### config.mk
export PLATFORM = ihp-sg13g2
export DESIGN_NAME = mem_wb_stage
export DESIGN_NICKNAME = d
export VERILOG_FILES = /design/src/rtl/pipe_pkg.sv /design/src/rtl/mem_wb_stage.sv
export SDC_FILE = /design/constraint.sdc
export NUM_CORES = 1
export LEC_CHECK = 0
export BUFFER_PORTS_ARGS = -buffer_cell sg13g2_buf_1
export CELL_PAD_IN_SITES_DETAIL_PLACEMENT = 1
export CELL_PAD_IN_SITES_GLOBAL_PLACEMENT = 1
export CORE_ASPECT_RATIO = 1.4
export CORE_MARGIN = 22
export CORE_UTILIZATION = 44
export DETAILED_ROUTE_END_ITERATION = 12
export MAX_ROUTING_LAYER = Metal4
export PLACE_DENSITY_LB_ADDON = 0.1
export SYNTH_ARGS = -nofsm -noshare
export SYNTH_HDL_FRONTEND = slang
export SYNTH_SLANG_ARGS = --single-unit
### constraint.sdc
create_clock -name clk -period 1.3 [get_ports clk]
set_input_delay 0.195 -clock clk [delete_from_list [all_inputs] [get_ports clk]]
set_output_delay 0.195 -clock clk [all_outputs]
set_load 0.05 [all_outputs]
### src/rtl/pipe_pkg.sv
// Shared pipeline definitions: MEM/WB buffer state encoding and default datapath widths.
package pipe_pkg;
  typedef enum logic [1:0] {
    S_EMPTY = 2'd0,
    S_ONE   = 2'd1,
    S_TWO   = 2'd2
  } wb_state_e;

  localparam int DATA_W_DEF = 32;
  localparam int ADDR_W_DEF = 5;
endpackage

### src/rtl/mem_wb_stage.sv
// MEM/WB pipeline register built as a 2-entry in-order skid buffer with a
// registered in_ready, register-0 write suppression and flush.
module mem_wb_stage
  import pipe_pkg::*;
#(
  parameter int DATA_W        = DATA_W_DEF,
  parameter int ADDR_W        = ADDR_W_DEF,
  parameter int ZERO_SUPPRESS = 1
) (
  input  logic              clk,
  input  logic              rst,
  input  logic              flush,
  input  logic              in_valid,
  output logic              in_ready,
  input  logic              in_RegWrite,
  input  logic [ADDR_W-1:0] in_WriteAddr,
  input  logic [DATA_W-1:0] in_MEMOut,
  output logic              out_valid,
  input  logic              out_ready,
  output logic              out_RegWrite,
  output logic [ADDR_W-1:0] out_WriteAddr,
  output logic [DATA_W-1:0] out_MEMOut,
  output logic              fwd_valid,
  output logic [1:0]        occupancy
);

  wb_state_e         state_q, state_d;
  logic              in_ready_q;
  logic              head_rw, skid_rw;
  logic [ADDR_W-1:0] head_addr, skid_addr;
  logic [DATA_W-1:0] head_data, skid_data;
  logic              accept, pop, in_rw_eff;
  logic              head_we, skid_we, skid_to_head;

  assign accept = in_valid & in_ready_q;
  assign pop    = out_valid & out_ready;

  // Register 0 is hardwired; its writes are neutralised on entry, payload kept.
  assign in_rw_eff = in_RegWrite & ~((ZERO_SUPPRESS != 0) && (in_WriteAddr == '0));

  always_comb begin
    state_d      = state_q;
    head_we      = 1'b0;
    skid_we      = 1'b0;
    skid_to_head = 1'b0;
    if (flush) begin
      state_d = S_EMPTY;
    end else begin
      case (state_q)
        S_EMPTY: if (accept) begin
          state_d = S_ONE;
          head_we = 1'b1;
        end
        S_ONE: begin
          if (accept && !pop) begin
            state_d = S_TWO;
            skid_we = 1'b1;
          end else if (pop && !accept) begin
            state_d = S_EMPTY;
          end else if (accept && pop) begin
            head_we = 1'b1;
          end
        end
        S_TWO: if (pop) begin
          state_d      = S_ONE;
          skid_to_head = 1'b1;
        end
        default: state_d = S_EMPTY;
      endcase
    end
  end

  always_ff @(posedge clk or negedge rst) begin
    if (!rst) begin
      state_q    <= S_EMPTY;
      in_ready_q <= 1'b0;
    end else begin
      state_q    <= state_d;
      in_ready_q <= (state_d != S_TWO);
    end
  end

  // Payload moves only on accept or skid promotion; a bare pop leaves it intact.
  always_ff @(posedge clk or negedge rst) begin
    if (!rst) begin
      head_rw   <= 1'b0;
      head_addr <= '0;
      head_data <= '0;
      skid_rw   <= 1'b0;
      skid_addr <= '0;
      skid_data <= '0;
    end else begin
      if (head_we) begin
        head_rw   <= in_rw_eff;
        head_addr <= in_WriteAddr;
        head_data <= in_MEMOut;
      end else if (skid_to_head) begin
        head_rw   <= skid_rw;
        head_addr <= skid_addr;
        head_data <= skid_data;
      end
      if (skid_we) begin
        skid_rw   <= in_rw_eff;
        skid_addr <= in_WriteAddr;
        skid_data <= in_MEMOut;
      end
    end
  end

  assign in_ready      = in_ready_q;
  assign out_valid     = (state_q != S_EMPTY);
  assign out_RegWrite  = head_rw;
  assign out_WriteAddr = head_addr;
  assign out_MEMOut    = head_data;
  assign fwd_valid     = out_valid & head_rw;
  assign occupancy     = state_q;

endmodule

==> results.ini, run 1 <==
[status]
outcome = finished with violations
violations = fanout limit

[sta]
tightest_slew_ns = 0.246
setup-tns-final_ns = 0
fin_skew_ns = 0.00534
relSlewSlack = 0.902
finalHoldViolCount = 0
drv_slew = 0
setup_violations = 0
period_minus_slack_ns = 1.19
worst_slack_ns = 0.113
post-route-period-util = 0.913
drv_fanout = 1
fmax_mhz = 843
rsz0062_at_grt = false

[power_and_ir_drop]
p_seq_frac = 0.621
ir_drop_uv = 8890
swShare = 0.216
combPwrFrac = 0.152
power-per-cell-area_nw_per_um2 = 948
switchingPower_mw = 1.46
intPower_mw = 5.32
p_clk_frac = 0.227
leakagePower_nw = 397

[global_routing]
grt_pass1_vias = 2709
grt_pass1_wl_mm = 19.1
gr-total-overflow = 0
grt_use_total = 0.0956
grt_max_degree = 17
antenna_found_initial = 0

[critical_path]
max_stage_delay_ns = 0.25
endpoint_kind = register
critPathKind = register to register
worst_path_max_delay_cell = dfrbpq_1
worstPathCellList = inv_2 -> nor4_2 -> buf_2 -> buf_1 -> a22oi_1 -> o21ai_1
ff2ff_setup_slack_ns = 0.11
cp.required_ns = 1.50
critPathMaxFanout = 8
cp-start-kind = register
cp_data_arrival_time_ns = 1.39

[clocking]
path_clk_slew_ns = 0.03
cts-root-buf = buf_4
cts_max_level = 4
cts_tree = built
cts_buffer_depth = 2
hold_buffers = 0
cts_resized = 0
clkSinkCount = 79
postCtsSetupBuffers = 0
cts_made_buffers = 17
insertion_delay_ns = 0.34

[finish]
postLayoutCellArea_sq_um = 7150
num-nets-final = 444
syn_to_final_growth_pct = 19.3
n_antenna_cell = 0
layout-drive-gt1-share = 0.0825
nFillCells = 860
final_cell_mix = 113 x buf_1, 79 x dfrbpq_1, 45 x inv_1
mostFrequentLayoutCell = buf_1

[synth]
ys_seq_elements = 79
syn_avg_cell_area_sq_um = 21.9
synth_top_area_share = 0.646
synthCells = 274
synth-seq-area-share = 0.646
yosysTopAreaCell = dfrbpq_1
synth.net_count = 317
synth_area_sq_um = 6000
synth_warnings = 1
synth.distinct_cells = 19
synth.area.top_cells = dfrbpq_1 65%, mux2_1 12%, a22oi_1 7.1%

[floorplanning]
die_w_um = 143
num_tap_cells = 0
initial_core_util = 0.448
dieArea_sq_um = 26000
rows = 36
core_area_sq_um = 13400
io_pins = 86
die_h_um = 182

[placement]
placed_cell_area_sq_um = 6760
io_buffers = 85
dp_hpwl_mm = 9.61
place.gp.congestion = 0.635
dp_slack_ns = 0.0774

[route]
drc_errors = 0
ant_nets = 0
first_pass_iters = 4
first_iter_violations = 85
wl_per_cell_um = 30.7
vias = 2388
wl_mm = 12.3
vias_per_cell = 5.97

[hold_path]
hold_path_class = input port to register

[run]
drv_cap = 0

## kinds of logic after synthesis
logic type             synth area share
AO/OA/AOI/OAI                     0.133
buffers and inverters            0.0802
flip-flops                        0.646
multiplexers                      0.115
AND/OR/NAND/NOR                  0.0266
## routing by layer
| metal | GRT usage | routed length (um) |
|---|---|---|
| Metal2 | 0.183 | 6840 |
| Metal3 | 0.102 | 5350 |
| Metal4 | 0 | 108 |
| Metal5 | - | 0 |
## cell usage after synthesis
library cell	count
nor4_1	1
nor4_2	2
mux2_1	38
inv_2	1
nor2b_2	1
buf_8	4
or2_1	1
buf_4	5
buf_1	3
dfrbpq_1	79
o21ai_1	40
a22oi_1	39
nand4_1	1
buf_2	5
nand2_1	6
inv_1	44
or4_1	1
a21oi_1	1
nor2_1	2
## final cells by class
cell class,count,area [sq um],area share
multi-input cells,133,1650,0.230
clock buffers,17,392,0.0548
flip-flops and latches,79,3870,0.541
repair buffers,125,994,0.139
inverters,45,247,0.0345
clock inverters,1,5.44,0.000761
## worst paths after layout
kind / from / to / cells after the start
worst max-delay path: occupancy[1] / out_MEMOut[6] / 6
worst min-delay path: in_MEMOut[19] / skid_data[19] / 2
worst max register to register: occupancy[1] / out_MEMOut[6] / 6
worst min register to register: skid_addr[3] / skid_addr[3] / 2
max in group asynchronous: rst / occupancy[0] / 3
min in group asynchronous: rst / out_MEMOut[6] / 1
## critical path, delay by kind of cell, from the launching register on
| kind | cells | cell delay [ns] |
|---|---|---|
| AOI/OAI and AO/OA | 2 | 0.20 |
| buffers and inverters | 3 | 0.45 |
| DFF | 1 | 0.25 |
| and+or+nand+nor | 1 | 0.15 |
## state kept, by name (all words and copies together), names as in the netlist
name / cells
in_ready: 1
occupancy: 2
out_MEMOut: 32
out_RegWrite: 1
out_WriteAddr: 5
skid_addr: 5
skid_data: 32
skid_rw: 1
## through the flow
| step | total power, mW | utilization | hold slack (ns) | cells |
|---|---|---|---|---|
| 2_1_floorplan | 4.94 | - | 0.251 | 274 |
| 3_3_place_gp | 5.26 | 0.504 | 0.274 | 382 |
| 3_5_place_dp | 5.29 | 0.504 | 0.280 | 382 |
| 4_1_cts | 6.84 | 0.534 | 0.0405 | 400 |
| 5_1_grt | 7.05 | 0.534 | 0.0309 | 400 |
| 6_report | 6.78 | 0.534 | 0.0575 | 400 |
## power groups by stage
| stage | registers, mW | logic (mW) | clock network [mW] |
|---|---|---|---|
| final | 4.21 | 1.03 | 1.54 |
| after global routing | 4.26 | 1.12 | 1.68 |
| after CTS | 4.22 | 1.06 | 1.57 |
| after detailed placement | 4.24 | 1.05 | 0 |
| after global placement | 4.23 | 1.03 | 0 |
| after floorplan | 4.57 | 0.378 | 0 |
Note: power is estimated with default switching activity, not from simulation.
==> run 2, diff against run 1 <==
CORE_UTILIZATION = 40   (was 44)
RECOVER_POWER = 50   (was not set)
SLEW_MARGIN = 20   (was not set)
==> run 2 against run 1 <==
Net effect: the run still ends with fanout limit unresolved; critical path depth is 1 lower; largest power group unchanged; sequential cell count stayed put; sequential power hardly changed; routed wire length is 1.3% higher; global-route usage is 0.63 points lower; clock power is 69% higher; clock-buffer cell count stayed put; first-iteration DRC count stayed put; clock skew is 0.0027 ns lower.
==> results.ini, run 2 (same netlist as run 1, synthesis figures left out) <==
[sta]
setup_violations = 0  ; unchanged
period_minus_slack_ns = 1.21  ; was 1.19 ns
rsz0062_at_grt = false  ; unchanged
setup-tns-final_ns = 0  ; unchanged
fmax_mhz = 824  ; was 843 MHz
tightest_slew_ns = 0.243  ; was 0.246 ns
fin_skew_ns = 0.00267  ; was 0.00534 ns
drv_slew = 0  ; unchanged
post-route-period-util = 0.934  ; was 0.913
drv_fanout = 1  ; unchanged
finalHoldViolCount = 0  ; unchanged
relSlewSlack = 0.903  ; was 0.902

[critical_path]
critPathKind = register to output port  ; was register to register
worstPathCellList = inv_2 -> nand2_1 -> nand2_1 -> inv_1 -> buf_1  ; was inv_2 -> nor4_2 -> buf_2 -> buf_1 -> a22oi_1 -> o21ai_1
cp.required_ns = 1.11  ; was 1.50 ns
cp_num_buf_inv = 3  ; unchanged
r2r-end = skid_data[16]  ; was out_MEMOut[6]
cp_data_arrival_time_ns = 1.02  ; was 1.39 ns
endpoint_kind = output port  ; was register
crit_family = buffers and inverters  ; unchanged
r2r_start = occupancy[0]  ; was occupancy[1]
cp_common_cell = nand2_1
crit_end = fwd_valid  ; was out_MEMOut[6]
ff2ff_setup_slack_ns = 0.12  ; was 0.11 ns
cp-start-kind = register  ; unchanged
max_stage_delay_ns = 0.25  ; about the same
worst_path_max_delay_cell = dfrbpq_1  ; unchanged
reg2reg_depth = 5  ; was 6
setup.worst_path.start = occupancy[1]  ; unchanged
crit_cells = 5  ; was 6
critPathMaxFanout = 6  ; was 8

[finish]
final_cell_mix = 114 x buf_1, 79 x dfrbpq_1, 45 x inv_1  ; was 113 x buf_1, 79 x dfrbpq_1, 45 x inv_1
n_antenna_cell = 0  ; unchanged
final_core_util = 0.510  ; was 0.534
syn_to_final_growth_pct = 26.0  ; was 19.3%
layout-drive-gt1-share = 0.0868  ; was 0.0825
nFillCells = 930  ; was 860
mostFrequentLayoutCell = buf_1  ; unchanged
postLayoutCellArea_sq_um = 7560  ; was 7150 sq um
num-nets-final = 447  ; was 444

[clocking]
cts_made_buffers = 17  ; unchanged
insertion_delay_ns = 0.29  ; was 0.34 ns
path_clk_slew_ns = 0.03  ; about the same
cts_tree = built  ; unchanged
cts-root-buf = buf_8  ; was buf_4
postCtsSetupBuffers = 0  ; unchanged
clkSinkCount = 79  ; unchanged
cts_max_level = 4  ; unchanged
cts_buffer_depth = 2  ; unchanged

[route]
drc_errors = 0  ; unchanged
wl_mm = 12.5  ; was 12.3 mm
first_iter_violations = 85  ; unchanged
first_pass_iters = 4  ; unchanged
wl_per_cell_um = 30.9  ; was 30.7 um
vias = 2402  ; was 2388
ant_nets = 0  ; unchanged
vias_per_cell = 5.96  ; was 5.97

[floorplanning]
die_w_um = 147  ; was 143 um
die_h_um = 189  ; was 182 um
initial_core_util = 0.405  ; was 0.448
num_tap_cells = 0  ; unchanged
core_area_sq_um = 14800  ; was 13400 sq um
dieArea_sq_um = 27900  ; was 26000 sq um
io_pins = 86  ; unchanged
rows = 38  ; was 36

[power_and_ir_drop]
power_mw = 7.85  ; was 6.78 mW
intPower_mw = 6.24  ; was 5.32 mW
switchingPower_mw = 1.61  ; was 1.46 mW
swShare = 0.205  ; was 0.216
leakagePower_nw = 480  ; was 397 nW
ir_drop_uv = 6420  ; was 8890 uV
p_seq_frac = 0.537  ; was 0.621
power-per-cell-area_nw_per_um2 = 1040  ; was 948 nW/um^2
p_clk_frac = 0.331  ; was 0.227
combPwrFrac = 0.132  ; was 0.152

[hold_path]
hold_path_class = input port to register  ; unchanged
hold_depth = 2  ; unchanged

[placement]
dp_hpwl_mm = 9.67  ; was 9.61 mm
io_buffers = 85  ; unchanged
place.gp.congestion = 0.625  ; was 0.635
placed_cell_area_sq_um = 6820  ; was 6760 sq um

[global_routing]
grt_pass1_vias = 2814  ; was 2709
grt_pass1_wl_mm = 19.3  ; was 19.1 mm
grt_use_total = 0.0893  ; was 0.0956
antenna_found_initial = 0  ; unchanged
grt_max_degree = 17  ; unchanged
gr-total-overflow = 0  ; unchanged

[status]
outcome = finished with violations  ; unchanged
violations = fanout limit  ; unchanged

[run]
drv_cap = 0  ; unchanged

[run 2: cell types whose count changed in the layout (fill, tap and decap cells not counted), sizes merged]
cell and change:
buf +3
[run 2: worst reg2reg max path, stage delays in order, from the launching register on]
cell,delay [ns]
dfrbpq_1,0.24
nor2b_2,0.17
nand4_1,0.17
buf_2,0.16
buf_2,0.16
mux2_1,0.16
[run 2: area by class of cell]
| cell class | count | area, sq um | area share |
|---|---|---|---|
| clock buffer | 17 | 749 | 0.0992 |
| timing repair buffer | 128 | 1040 | 0.137 |
| clock inverter | 1 | 5.44 | 0.000720 |
| inverter | 45 | 247 | 0.0327 |
| sequential | 79 | 3870 | 0.512 |
| multi-input combinational | 133 | 1650 | 0.218 |
[run 2: metal layers]
layer	vias to the layer above	routed length (um)	track usage
Metal5	-	0	-
Metal3	14	5720	0.104
Metal1	1278	-	-
Metal4	0	96	0.00115
Metal2	1110	6640	0.158
[run 2: power by group through the flow]
stage	registers [mW]	clock network [mW]	logic (mW)
floorplan	4.57	0	0.378
global placement	4.23	0	1.04
detailed placement	4.24	0	1.06
CTS	4.22	2.65	1.07
global route	4.26	2.74	1.13
finish	4.21	2.60	1.04
[run 2: metrics by stage]
stage | hold WS [ns] | worst slack (ns) | cells
CTS | 0.0845 | 0.0654 | 403
detailed placement | 0.284 | 0.0732 | 385
global route | 0.0779 | 0.000922 | 403
finish | 0.103 | 0.0859 | 403
global placement | 0.275 | 0.129 | 385
floorplan | 0.251 | 0.177 | 274
[run 2: worst min-delay path by stage]
stage,from,to
after floorplan,flush,occupancy[0]
after global placement,skid_addr[3],skid_addr[3]
after detailed placement,skid_addr[3],skid_addr[3]
after CTS,in_MEMOut[17],skid_data[17]
after global routing,in_MEMOut[17],skid_data[17]
final,in_MEMOut[17],skid_data[17]
[run 2: timing repair]
| action | 4_1_cts | 5_1_grt |
|---|---|---|
| setup endpoints to repair | 0 | 2 |
| hold buffers | 0 | 0 |
| gates resized for setup | 0 | 1 |
==> run 3, diff against run 2 <==
clock period = 1.44 ns   (was 1.3 ns; I/O delays follow)
==> run 3 against run 2 <==
Net effect: the run still ends with fanout limit unresolved; die area unchanged; hold slack gained 0.023 ns; combinational power decreased by 12%.
==> results.ini, run 3 (same netlist as run 1, synthesis figures left out) <==
[route]
vias_per_cell = 5.96  ; about the same
vias = 2380  ; was 2402
first_iter_violations = 87  ; was 85
wl_per_cell_um = 31.6  ; was 30.9 um
ant_nets = 0  ; unchanged
wl_mm = 12.6  ; was 12.5 mm
drc_errors = 0  ; unchanged
first_pass_iters = 4  ; unchanged

[clocking]
cts_tree = built  ; unchanged
hold_buffers = 0  ; unchanged
path_clk_slew_ns = 0.03  ; about the same
cts_max_level = 4  ; unchanged
insertion_delay_ns = 0.29  ; about the same
cts_made_buffers = 17  ; unchanged
clkSinkCount = 79  ; unchanged
cts_buffer_depth = 2  ; unchanged
cts-root-buf = buf_8  ; unchanged
cts_resized = 0  ; unchanged
postCtsSetupBuffers = 0  ; unchanged

[power_and_ir_drop]
p_clk_frac = 0.332  ; was 0.331
switchingPower_mw = 1.46  ; was 1.61 mW
leakagePower_nw = 477  ; was 480 nW
power-per-cell-area_nw_per_um2 = 949  ; was 1040 nW/um^2
intPower_mw = 5.62  ; was 6.24 mW
swShare = 0.206  ; was 0.205
p_seq_frac = 0.538  ; was 0.537
combPwrFrac = 0.130  ; was 0.132
ir_drop_uv = 5250  ; was 6420 uV

[finish]
layout-drive-gt1-share = 0.0702  ; was 0.0868
multiInputGateArea_sq_um = 1640  ; was 1650 sq um
nFillCells = 945  ; was 930
mostFrequentLayoutCell = buf_1  ; unchanged
regArea_sq_um = 3870  ; unchanged
num-nets-final = 443  ; was 447
fin_cells = 399  ; was 403
syn_to_final_growth_pct = 24.3  ; was 26.0%
final_cell_mix = 116 x buf_1, 79 x dfrbpq_1, 45 x inv_1  ; was 114 x buf_1, 79 x dfrbpq_1, 45 x inv_1
final_core_util = 0.503  ; was 0.510
postLayoutCellArea_sq_um = 7450  ; was 7560 sq um
n_antenna_cell = 0  ; unchanged

[sta]
setup_violations = 0  ; unchanged
fmax_mhz = 779
fin_skew_ns = 0.00409  ; was 0.00267 ns
drv_fanout = 1  ; unchanged
setup-tns-final_ns = 0  ; unchanged
worst_slack_ns = 0.156  ; was 0.0859 ns
drv_slew = 0  ; unchanged
period_minus_slack_ns = 1.28
rsz0062_at_grt = false  ; unchanged
post-route-period-util = 0.892
tightest_slew_ns = 0.249  ; was 0.243 ns
relSlewSlack = 0.901  ; was 0.903
finalHoldViolCount = 0  ; unchanged

[global_routing]
grt_pass1_vias = 2795  ; was 2814
gr-total-overflow = 0  ; unchanged
grt_use_total = 0.0905  ; was 0.0893
antenna_found_initial = 0  ; unchanged
grt_max_degree = 17  ; unchanged
grt_pass1_wl_mm = 19.7  ; was 19.3 mm

[floorplanning]
dieArea_sq_um = 27900  ; unchanged
die_w_um = 147  ; unchanged
rows = 38  ; unchanged
io_pins = 86  ; unchanged
die_h_um = 189  ; unchanged
num_tap_cells = 0  ; unchanged
core_area_sq_um = 14800  ; unchanged
initial_core_util = 0.405  ; unchanged

[placement]
place_inst = 381  ; was 385
dp_slack_ns = 0.107  ; was 0.0732 ns
place.gp.congestion = 0.629  ; was 0.625
placed_cell_area_sq_um = 6710  ; was 6820 sq um
io_buffers = 85  ; unchanged
dp_hpwl_mm = 9.80  ; was 9.67 mm

[status]
outcome = finished with violations  ; unchanged
violations = fanout limit  ; unchanged

[critical_path]
cp.required_ns = 1.61  ; was 1.11 ns
critPathKind = register to register  ; was register to output port
endpoint_kind = register  ; was output port
cp_data_arrival_time_ns = 1.45  ; was 1.02 ns
cp-start-kind = register  ; unchanged
critPathMaxFanout = 8  ; was 6

[run]
drv_cap = 0  ; unchanged

[hold_path]
hold_path_class = input port to register  ; unchanged

## run 3: cell count changes in the layout (fill, tap and decap cells not counted)
cell,change
buf_1,+2
buf_8,-4
buf_2,-2
nor2b_1,+1
nor2b_2,-1
## run 3: area by class of cell
cell class              instances  area share
flip-flops and latches         79       0.519
multi-input cells             133       0.220
repair buffers                124       0.126
clock buffers                  17       0.101
inverters                      45      0.0331
clock inverters                 1    0.000730
## run 3: worst paths after layout
| path | start | to | slack (ns) | cells past startpoint |
|---|---|---|---|---|
| max | occupancy[1] | out_WriteAddr[0] | 0.16 | 6 |
| min | in_MEMOut[19] | skid_data[19] | 0.13 | 2 |
| max reg2reg | occupancy[1] | out_WriteAddr[0] | 0.16 | 6 |
| min reg2reg | skid_addr[3] | skid_addr[3] | 0.29 | 2 |
| max in group asynchronous | rst | out_MEMOut[2] | 0.64 | 3 |
| min in group asynchronous | rst | out_MEMOut[10] | 0.28 | 1 |
## run 3: critical path: stages (launching register included)
cell and delay (ns):
dfrbpq_1 0.24, inv_2 0.07, nor4_2 0.24, buf_1 0.21, buf_1 0.21, a22oi_1 0.12, o21ai_1 0.05
## run 3: per-layer routing
metal | vias up | routed length [um] | global-route usage
Metal1 | 1267 | - | -
Metal2 | 1104 | 6790 | 0.161
Metal3 | 9 | 5760 | 0.105
Metal4 | 0 | 64 | 0
Metal5 | - | 0 | -
## run 3: per-stage QoR
stage	hold WS (ns)	power (mW)
floorplan	0.264	4.46
global placement	0.275	4.75
detailed placement	0.283	4.77
CTS	0.108	7.15
global route	0.106	7.33
finish	0.126	7.08
## run 3: power groups by stage
stage | sequential [mW] | clock (mW) | combinational [mW]
after floorplan | 4.12 | 0 | 0.341
after global placement | 3.83 | 0 | 0.923
after detailed placement | 3.83 | 0 | 0.939
after CTS | 3.82 | 2.39 | 0.943
after global routing | 3.86 | 2.47 | 1.00
final | 3.81 | 2.35 | 0.919
